**config.mk**
```make
export PLATFORM = ihp-sg13g2
export DESIGN_NAME = sample_sequencer
export DESIGN_NICKNAME = d
export VERILOG_FILES = /design/src/rtl/audio_seq_pkg.sv /design/src/rtl/tick_gen.sv /design/src/rtl/sample_sequencer.sv
export SDC_FILE = /design/constraint.sdc
export NUM_CORES = 1
export LEC_CHECK = 0
export BUFFER_PORTS_ARGS = -buffer_cell sg13g2_buf_2
export CORE_MARGIN = 25
export CORE_UTILIZATION = 61
export CTS_CLUSTER_DIAMETER = 40
export DETAILED_ROUTE_END_ITERATION = 8
export PLACE_DENSITY = 0.84
export SKIP_CTS_REPAIR_TIMING = 1
export SYNTH_ARGS = -nofsm -noshare
export SYNTH_HDL_FRONTEND = slang
export SYNTH_SLANG_ARGS = --single-unit
```
**constraint.sdc**
```tcl
create_clock -name clock -period 1.9 [get_ports clock]
set_input_delay 0.38 -clock clock [delete_from_list [all_inputs] [get_ports clock]]
set_output_delay 0.38 -clock clock [all_outputs]
set_load 0.02 [all_outputs]
```
**src/rtl/audio_seq_pkg.sv**
```systemverilog
// Shared definitions for the audio sample sequencer: FSM encoding and default period.
package audio_seq_pkg;

    localparam int unsigned DIV_DEFAULT = 50000;

    typedef enum logic [1:0] {
        IDLE      = 2'd0,
        ADC_WAIT  = 2'd1,
        PROC_WAIT = 2'd2,
        DAC_WAIT  = 2'd3
    } seq_state_t;

endpackage

```
**src/rtl/tick_gen.sv**
```systemverilog
// Sample-period divider: free-running 0..DIV-1 counter that freezes while enable is low
// and emits a registered one-cycle tick on the cycle after each wrap.
module tick_gen
    import audio_seq_pkg::*;
#(
    parameter int unsigned DIV      = DIV_DEFAULT,
    parameter int unsigned CNT_BITS = 16
) (
    input  logic clock,
    input  logic reset,
    input  logic enable,
    output logic tick
);

    logic [CNT_BITS-1:0] count;

    always_ff @(posedge clock) begin
        if (reset) begin
            count <= '0;
            tick  <= 1'b0;
        end else begin
            tick <= 1'b0;
            if (enable) begin
                if (count == CNT_BITS'(DIV - 1)) begin
                    count <= '0;
                    tick  <= 1'b1;
                end else begin
                    count <= count + CNT_BITS'(1);
                end
            end
        end
    end

endmodule

```
**src/rtl/sample_sequencer.sv**
```systemverilog
// Per-sample ADC -> processing -> DAC handshake sequencer, paced by tick_gen.
// Every output is a flop; overrun flags ticks that arrive while a sequence is still running.
module sample_sequencer
    import audio_seq_pkg::*;
#(
    parameter int unsigned DIV      = DIV_DEFAULT,
    parameter int unsigned CNT_BITS = 16
) (
    input  logic                clock,
    input  logic                reset,
    input  logic                enable,
    output logic                adc_req,
    input  logic                adc_ack,
    output logic                proc_start,
    input  logic                proc_done,
    output logic                dac_req,
    input  logic                dac_ack,
    output logic                tick,
    output logic                busy,
    output logic                overrun,
    input  logic                clear_overrun,
    output logic [CNT_BITS-1:0] sample_count
);

    seq_state_t state;
    seq_state_t state_next;
    logic       seq_done;

    tick_gen #(
        .DIV      (DIV),
        .CNT_BITS (CNT_BITS)
    ) u_tick_gen (
        .clock  (clock),
        .reset  (reset),
        .enable (enable),
        .tick   (tick)
    );

    always_ff @(posedge clock) begin
        if (reset) begin
            state <= IDLE;
        end else begin
            state <= state_next;
        end
    end

    // Each handshake input is only looked at in its own wait state.
    always_comb begin
        state_next = state;
        seq_done   = 1'b0;
        case (state)
            IDLE:      if (tick)      state_next = ADC_WAIT;
            ADC_WAIT:  if (adc_ack)   state_next = PROC_WAIT;
            PROC_WAIT: if (proc_done) state_next = DAC_WAIT;
            DAC_WAIT: begin
                if (dac_ack) begin
                    state_next = IDLE;
                    seq_done   = 1'b1;
                end
            end
            default:   state_next = IDLE;
        endcase
    end

    // Outputs are registered from the next state so they line up with the state register.
    always_ff @(posedge clock) begin
        if (reset) begin
            adc_req      <= 1'b0;
            proc_start   <= 1'b0;
            dac_req      <= 1'b0;
            busy         <= 1'b0;
            overrun      <= 1'b0;
            sample_count <= '0;
        end else begin
            adc_req    <= (state_next == ADC_WAIT);
            proc_start <= (state == ADC_WAIT) && adc_ack;
            dac_req    <= (state_next == DAC_WAIT);
            busy       <= (state_next != IDLE);
            // A tick seen outside IDLE is dropped; setting beats a same-edge clear.
            if (tick && (state != IDLE)) begin
                overrun <= 1'b1;
            end else if (clear_overrun) begin
                overrun <= 1'b0;
            end
            if (seq_done) begin
                sample_count <= sample_count + CNT_BITS'(1);
            end
        end
    end

endmodule

```
Yosys cells after proc, flatten, opt, wreduce, memory -nomap -nowiden
Cells that the tools add are included.
Storage, ports and cells
  flip-flop bits (word level): 40
Cells by class
  eq/ne operators: 6
  $add $sub $neg: 2
  bitwise logic cells: 1
  multiplexer cells: 11
  reduce and logical (&&, ||, !) cells: 7
Operators by type and width (count)
  16-bit by 1-bit adder with 16-bit output, second input constant: 2
  16-bit == test, second input constant: 1
  16-bit 2-to-1 mux: 1
  2-bit 2-to-1 mux: 4
  2-bit one-hot mux with 4 select lines: 1
  2-bit == test, second input constant: 3
  2-bit nonzero test: 3
  1-bit 2-to-1 mux: 5
  2-bit by 1-bit == test with 1-bit output, second input constant: 2
  1-bit logical AND: 2
  2-bit zero test: 1
  2-bit OR reduction: 1
  1-bit inverter: 1

Logic depth before layout (Yosys ltp)
Gate-level depths: netlist (run 1).
  depth in word-level cells: 3
  depth in mapped cells: 5
  gate-level depth less buffers: 4

Cells and area by module
Synthesis (run 1) repeated with hierarchy kept, for this count alone.
Second synthesis, totals
  cell total of the unflattened synthesis: 203
  area, all modules: 3603.4 µm²
By module, submodules not included
  sample_sequencer: area an instance 2001.3 µm², cells an instance 112, seq. area each 1126.7 µm², instances 1
  tick_gen: area an instance 1602.1 µm², cells an instance 91, seq. area each 832.8 µm², instances 1

Worst setup path before layout (run 1)
Ideal clock, no wire load.
  path kind: input -> register
  from: input dac_ack
  to: register sample_count[12]
  stages: 5
  data required time: 1.773 ns
  arrival time: 1.000 ns
  setup time: 0.127 ns
  path slack: 0.773 ns
  buffers on the path: 1
  cells stage by stage: and4_2 nand4_1 buf_2 or3_1 a21oi_1
On the way
  longest elaborated chain between the ends: 2
RTL lines
  start: declaration: line sample_sequencer.sv:17  | input logic dac_ack,
  1-bit 2-to-1 mux: line sample_sequencer.sv:56  | if (dac_ack) begin
  1-bit 2-to-1 mux: line sample_sequencer.sv:51  | case (state)
  end signal: assignment: line sample_sequencer.sv:86  | sample_count <= sample_count + CNT_BITS'(1);
  end: declaration: line sample_sequencer.sv:22  | output logic [CNT_BITS-1:0] sample_count
Every way passes these cells.
A chain may end at the register's enable or synchronous reset.

Worst setup path in the final report (run 1)
  from: register u_tick_gen.count[0]
  to: register u_tick_gen.count[14]
On the way
  longest elaborated chain between the ends: 2
  elaborated cells between the ends (all ways): 3
  classes of those cells: add/sub (1); eq/ne (1); mux (1)
RTL lines
  start: declaration: line tick_gen.sv:15  | logic [CNT_BITS-1:0] count;
  start signal: assignment: line tick_gen.sv:28  | count <= count + CNT_BITS'(1);
  16-bit by 1-bit adder with 16-bit output or 16-bit == test (tied branches): line tick_gen.sv:28, tick_gen.sv:24
  16-bit 2-to-1 mux *: line tick_gen.sv:24  | if (count == CNT_BITS'(DIV - 1)) begin
Every way passes the cells marked *; elsewhere a longest branch is shown, timed or not.

==> out/summary.txt, run 1 <==
Insertion delay to the later sink of the worst-skew pair - 0.23 ns
Total number of vias - 1,525
Clock skew - 0.00302 ns
Detailed Route WL - 5610 um
Port bufs - 28
Initial DRC Count - 103
DP HPWL - 4310 um
Register area share after synthesis - 55.8%
Top-count cell post-synth - dfrbpq_1
Routed length per instance - 20.4 um
Post-synthesis cell area - 3510 um^2
Die Y - 126 um
Area delta synth->final - 19.2%
Routability Congestion - 0.500
Place WS - 0.448 ns
Share of cells above drive strength 1 - 14.2%
Max FO, Critical Path - 8
PD cells - 365 nW/um^2
Tcrit/Tclk final - 65.2%
Crit start category - flip-flop
GRT Residual Overflow - 0
Synthesized flop and latch total - 40
Post-route cell area - 4180 um^2
Final min period - 1.24 ns
Avg Inst Size Synth - 17.7 um^2
Ports - 29
Final Net Count - 284
Antenna viol nets, final - 0
Worst hold path class - reg2reg
Tapcells - 0
Yosys warnings - 1
Worst Setup SP - u_tick_gen.count[0]
Initial antenna violation count - 0
DR top layer - Metal4
Full die area - 15,800 um^2
Root Driver - buf_4
Share of the synthesized area in the top cell type - 55.8%
DR pass1 iterations - 4
WL Metal2 - 3210 um
Fmax - 807 MHz
WL Metal3 - 2260 um
Vias in the first global route - 1,588
Max Slew Vio Count - 0
Die W - 126 um
First-pass GRT wire length - 9500 um
H-tree depth - 3
CTS tree - done
Max-fanout violation count - 0
Mapped Cells - 198
Max VDD drop - 0.00207 V
Gr usage total - 5.42%
Drt drc - 0
Final Non-Filler Cells - 275
Metal4 Wirelength - 139 um
Most common library cells after synthesis - 40 x dfrbpq_1, 31 x nor2_1, 14 x nand4_1
Longest Clk Path Bufs - 2
CP Class - reg2reg
Reg-to-Reg Start - u_tick_gen.count[0]
Worst hold start - overrun
WP data required - 2.00 ns
Placed Cells - 266
Largest cells by area after synthesis - dfrbpq_1 56%, nor2_1 6.4%, xnor2_1 5.4%, nand4_1 4.3%, xor2_1 4.1%
Post-DP Area - 4050 um^2
Pin count of the biggest net entering global routing - 9
Setup TNS - 0 ns
Cell taking the most area after synthesis - dfrbpq_1
# setup viols final - 0
Top_reg_cell synth - dfrbpq_1
CP endpoint kind - flip-flop
Final WS setup - 0.661 ns
Status - finished clean
CP arrival - 1.34 ns
Standby leakage power - 94.6 nW
CTS Buf Count - 9
Initial Util - 64.9%
Clk slew on worst S/H paths - 0.04 ns
Tot Pwr - 1.53 mW
Hold Vio Cnt, Final - 0
Worst slew margin - 82.8%
# clock sinks - 40
Ant diodes - 0
Core ar. - 5410 um^2
Max-cap violation count - 0
Least-Margin Pin Slew - 0.431 ns
Number of library cell types mapped by synthesis - 26
RSZ-0062 raised after global routing - false
Drt via density - 5.55
Row cnt - 19
## cells by family (layout without fill, tap and decap cells)
logic type,after synthesis,count (layout),share of synthesized area (%)
compound gates,23,23,5.94
xor+xnor,23,23,9.51
buf+inv,15,53,2.64
flops,40,40,55.8
mux,1,1,0.517
other cells,1,40,0.207
simple gates,95,95,25.4
## worst paths after layout
kind / end / slack, ns / depth (start not counted)
setup reg to reg: u_tick_gen.count[14] / 0.66 / 4
hold / removal: overrun / 0.30 / 2
hold reg to reg: overrun / 0.30 / 2
setup / recovery: u_tick_gen.count[14] / 0.66 / 4
## per-stage QoR
step / utilization [%] / hold slack, ns
5_1_grt: 77.3 / 0.307
3_5_place_dp: 74.9 / 0.288
2_1_floorplan: - / 0.289
3_3_place_gp: 74.9 / 0.285
6_report: 77.3 / 0.299
4_1_cts: 77.3 / 0.300
## flip-flops by register name, indices dropped and copies added, names as in the netlist
| name | count |
|---|---|
| sample_count | 16 |
| u_tick_gen.count | 16 |
| state | 2 |
| adc_req | 1 |
| busy | 1 |
| dac_req | 1 |
| overrun | 1 |
| proc_start | 1 |
| u_tick_gen.tick | 1 |
## metal layers
layer | track usage, % | vias up
Metal2 | 15.2 | 661
Metal5 | 0 | -
Metal1 | - | 833
Metal4 | 0.176 | 0
Metal3 | 7.30 | 31
## final cells by class
cell class,count,area [um^2]
Clock buffer,9,131
Fill cell,242,1230
Inverter,10,54.4
Multi-Input combinational cell,142,1450
Sequential cell,40,1960
Tie cell,40,290
Timing Repair Buffer,34,298
## critical path: stages, from the launching register on
cell,delay [ns]
dfrbpq_1,0.23
nand4_1,0.38
or4_1,0.32
o21ai_1,0.11
a21oi_1,0.07
## where the power goes
part | internal (mW) | switching [mW]
Clock | 0.173 | 0.180
Sequential | 1.14 | 0.00314
Combinational | 0.00835 | 0.0214
Total | 1.32 | 0.204
## cell usage in the layout (no fill, tap or decap)
master	synthesis	routed
nand2b_1	2	2
xor2_1	10	10
nor4_1	5	5
buf_4	0	9
nand4_1	14	14
buf_1	4	6
nand2_1	13	13
and3_1	2	2
or3_1	6	6
nand3_1	9	9
mux2_1	1	1
a21oi_1	11	11
o21ai_1	12	12
dfrbpq_1	40	40
and4_2	1	1
and4_1	3	3
buf_2	1	28
xnor2_1	13	13
nor3_1	2	2
inv_1	10	10
and2_1	2	2
nand3b_1	1	1
or2_1	1	1
nor2_1	31	31
nor3_2	1	1
or4_1	2	2
tiehi	1	40
Note: power is estimated with default switching activity, not from simulation.
==> inputs of run 2 (changes only) <==
- CORE_UTILIZATION: 61 -> 56
- PLACE_DENSITY: 0.84 -> 0.77
- clock period: 1.9 -> 1.16 ns (I/O delays scaled with it)
==> run 2 against run 1 <==
- largest power group unchanged
- die area rose by 5.3%
- sequential power increased by 65%
- largest cell class unchanged
- clock skew is 0.0028 ns higher
- via count up 2.4%
- flip-flop and latch count did not move
- design area up 2.9%
- critical endpoint is now sample_count[10]
- critical path type unchanged
- register-to-register slack got worse by 0.64 ns
- non-clock buffer count up 16
==> out/summary.txt, run 2 (synthesis results as in run 1) <==
Pin count of the biggest net entering global routing - 9
Routed length per instance - 19.7 um
Core ar. - 5950 um^2
Tapcells - 0
Detailed Route WL - 5720 um
Most common cell after layout, fill and taps aside - tiehi
Hold Vio Cnt, Final - 0
Cell with the largest stage delay on the worst path - dfrbpq_1
Longest Clk Path Bufs - 2
Area delta synth->final - 22.7%
Final min period - 1.14 ns
Initial Util - 59.0%
Max Slew Vio Count - 0
Port bufs - 28
CP Cell Sequence - and4_1 -> nand4_1 -> buf_2 -> buf_1 -> or3_1 -> a21oi_1
Insertion delay to the later sink of the worst-skew pair - 0.23 ns
Die Y - 129 um
Gr usage total - 5.01%
Max-cap violation count - 0
# clock sinks - 40
Switching Share - 13.0%
Max VDD drop - 0.00447 V
Sequential Power Share - 75.3%
Status - finished clean
Ant diodes - 0
Slowest stage delay, CP - 0.23 ns
Comb pwr share - 1.9%
Post-route cell area - 4310 um^2
Largest registers - sample_count (16), u_tick_gen.count (16), state (2)
Most frequent cells in the layout - 40 x tiehi, 38 x dfrbpq_1, 31 x nor2_1
CP endpoint kind - flip-flop
Routability Congestion - 0.493
Row cnt - 20
Initial DRC Count - 108
Tcrit/Tclk final - 98.2%
Crit start category - flip-flop
Post-DP Area - 4140 um^2
Full die area - 16,700 um^2
CTS Buf Count - 9
Antenna viol nets, final - 0
Total number of vias - 1,561
CP Class - reg2reg
CTS tree - done
H-tree depth - 3
# setup viols final - 0
DP HPWL - 4470 um
GRT Residual Overflow - 0
WP data required - 1.26 ns
Standby leakage power - 119 nW
Worst slew margin - 90.4%
Clock skew - 0.00587 ns
Final Net Count - 300
Die W - 129 um
Switching power total - 0.323 mW
DR pass1 iterations - 4
Least-Margin Pin Slew - 0.240 ns
Root Driver - buf_4
Clk slew on worst S/H paths - 0.04 ns
First-pass GRT wire length - 9010 um
Fmax - 878 MHz
PD cells - 579 nW/um^2
Max-fanout violation count - 0
Max FO, Critical Path - 7
Drt via density - 5.36
Initial antenna violation count - 0
Internal power - 2.17 mW
Vias in the first global route - 1,521
Drt drc - 0
Ports - 29
Final Util - 72.4%
Clk pwr share - 22.8%
Share of cells above drive strength 1 - 14.8%
CP arrival - 1.23 ns
Worst hold path class - in2reg
==> run 2: area by class of cell <==
cell class	instances	area, um^2
timing repair buffer	50	417
sequential	40	1960
clock buffer	9	131
inverter	10	54.4
fill	290	1640
multi-input combinational	142	1450
tie	40	290
==> run 2: stage by stage <==
step / instances / total power, mW / hold WS (ns) / setup slack, ns / setup TNS, ns
3_3_place_gp: 278 / 1.94 / 0.291 / 0.0547 / 0
5_1_grt: 291 / 2.57 / 0.171 / -0.0346 / -0.0744
2_1_floorplan: 237 / 1.93 / 0.289 / 0.124 / 0
3_5_place_dp: 278 / 1.94 / 0.318 / 0.00583 / 0
4_1_cts: 287 / 2.51 / 0.183 / 0.0538 / 0
6_report: 291 / 2.49 / 0.198 / 0.0213 / 0
==> run 2: worst paths after layout <==
kind	startpoint	end	slack, ns	depth (start not counted)
setup reg to reg	sample_count[3]	sample_count[10]	0.02	6
hold reg to reg	u_tick_gen.count[13]	u_tick_gen.count[13]	0.32	2
hold / removal	adc_ack	proc_start	0.20	3
setup / recovery	sample_count[3]	sample_count[10]	0.02	6
==> run 2: power by group through the flow <==
stage | clock [mW] | sequential [mW] | combinational (mW)
5_1_grt | 0.645 | 1.87 | 0.0562
4_1_cts | 0.586 | 1.88 | 0.0468
3_3_place_gp | 0 | 1.90 | 0.0458
3_5_place_dp | 0 | 1.90 | 0.0466
2_1_floorplan | 0 | 1.90 | 0.0306
6_report | 0.567 | 1.88 | 0.0482
==> run 2: worst max-delay path, delay by kind of cell (launching register included) <==
kind	cells	cell delay, ns
AOI/OAI and AO/OA	1	0.08
DFF	1	0.23
and+or+nand+nor	3	0.48
buffers and inverters	2	0.22
==> run 2: metal layers <==
| metal | wire (um) | part of all wire [%] | vias up | GRT usage, % |
|---|---|---|---|---|
| Metal2 | 3150 | 55 | 679 | 12.6 |
| Metal3 | 2500 | 44 | 14 | 7.94 |
| Metal5 | 0 | 0 | - | 0 |
| Metal4 | 67 | 1.2 | 0 | 0 |
| Metal1 | - | - | 868 | - |
==> inputs of run 3 (changes only) <==
- CORE_UTILIZATION: 56 -> 55
- PLACE_DENSITY: 0.77 -> 0.76
==> run 3 against run 2 <==
- wire length is 0.96% lower
- die area is 1.1% higher
- largest cell class unchanged
- largest power group unchanged
- utilization is 0.65 points lower
- clock power hardly changed
- critical path depth is 1 lower
- power is 0.12% higher
==> out/summary.txt, run 3 (synthesis results as in run 1) <==
Status - finished clean
Share of cells above drive strength 1 - 15.2%
Routing usage on Metal4 - 0%
Pin count of the biggest net entering global routing - 9
Initial Util - 58.6%
H-tree depth - 3
Port bufs - 28
CP Class - reg2reg
Routability Congestion - 0.492
Tapcells - 0
Max-fanout violation count - 0
Detailed Route WL - 5670 um
Full die area - 16,900 um^2
Worst slew margin - 89.9%
Final Net Count - 298
Die Y - 130 um
Worst hold path class - in2reg
CTS Buf Count - 9
Tot Pwr - 2.50 mW
Drt drc - 0
Fill cell count - 293
Gr usage total - 4.72%
GRT Residual Overflow - 0
Standby leakage power - 122 nW
Fmax - 904 MHz
Gr busiest metal - Metal2
Initial DRC Count - 57
Least-Margin Pin Slew - 0.253 ns
# clock sinks - 40
Final min period - 1.11 ns
Grt Metal3 use - 6.74%
Max FO, Critical Path - 8
CP arrival - 1.19 ns
Ports - 29
Ant diodes - 0
Die W - 130 um
Root Driver - buf_4
Longest Clk Path Bufs - 2
Setup TNS - 0 ns
Crit start category - flip-flop
PD cells - 581 nW/um^2
Max VDD drop - 0.00877 V
CTS tree - done
Most common cell after layout, fill and taps aside - tiehi
Max-cap violation count - 0
Routed length per instance - 19.6 um
Most frequent cells in the layout - 40 x tiehi, 38 x dfrbpq_1, 31 x nor2_1, 31 x buf_2, 17 x buf_1
Row cnt - 20
Clock skew - 0.00458 ns
GR Util Metal2 - 12.8%
Worst hold slack - 0.158 ns
CP endpoint kind - flip-flop
Antenna viol nets, final - 0
Core ar. - 5990 um^2
DR pass1 iterations - 6
Initial antenna violation count - 0
Hold Vio Cnt, Final - 0
WP data required - 1.25 ns
DP HPWL - 4380 um
Largest registers - sample_count (16), u_tick_gen.count (16), state (2)
Insertion delay to the later sink of the worst-skew pair - 0.22 ns
Area delta synth->final - 22.3%
First-pass GRT wire length - 9130 um
# setup viols final - 0
Drt via density - 5.33
Clk slew on worst S/H paths - 0.04 ns
Total number of vias - 1,540
Tcrit/Tclk final - 95.3%
Vias in the first global route - 1,534
Max Slew Vio Count - 0
## run 3: cell types whose count changed in the layout (fill, tap and decap cells not counted)
cell,before,now
buf_2,30,31
buf_1,20,17
## run 3: cell type report
cell class                      count  area (um^2)  share of cell area (%)
Clock buffer                        9          131                    3.04
Inverter                           10         54.4                    1.27
Multi-Input combinational cell    142         1450                    33.8
Sequential cell                    40         1960                    45.7
Tie cell                           40          290                    6.76
Timing Repair Buffer               48          405                    9.42
## run 3: power breakdown
| group | internal, mW | total [mW] | switching [mW] |
|---|---|---|---|
| Combinational | 0.0142 | 0.0491 | 0.0349 |
| Clock | 0.284 | 0.570 | 0.286 |
| Sequential | 1.87 | 1.88 | 0.00506 |
## run 3: final timing paths
path                         from                   to  slack (ns)  depth (start not counted)
setup reg to reg  sample_count[1]      sample_count[9]        0.05                          5
hold reg to reg           overrun              overrun        0.30                          2
setup / recovery  sample_count[1]      sample_count[9]        0.05                          5
hold / removal              reset  u_tick_gen.count[0]        0.16                          2
## run 3: per-stage QoR
step,std cells,util [%],worst slack [ns],area (um^2)
floorplan,237,-,0.124,3790
global placement,278,69.2,0.0225,4140
detailed placement,278,69.2,-0.0168,4140
CTS,287,71.4,0.00414,4270
global route,289,71.7,-0.0146,4290
finish,289,71.7,0.0540,4290
## run 3: routing by layer
layer | wire length (um) | share of wire [%]
Metal2 | 3290 | 58
Metal3 | 2270 | 40
Metal4 | 104 | 1.8
Metal5 | 0 | 0
## run 3: critical path, cell delays in order, from the launching register on
cell      delay (ns)
dfrbpq_2        0.22
and4_1          0.21
nand4_1         0.16
buf_2           0.16
or3_1           0.14
a21oi_1         0.08
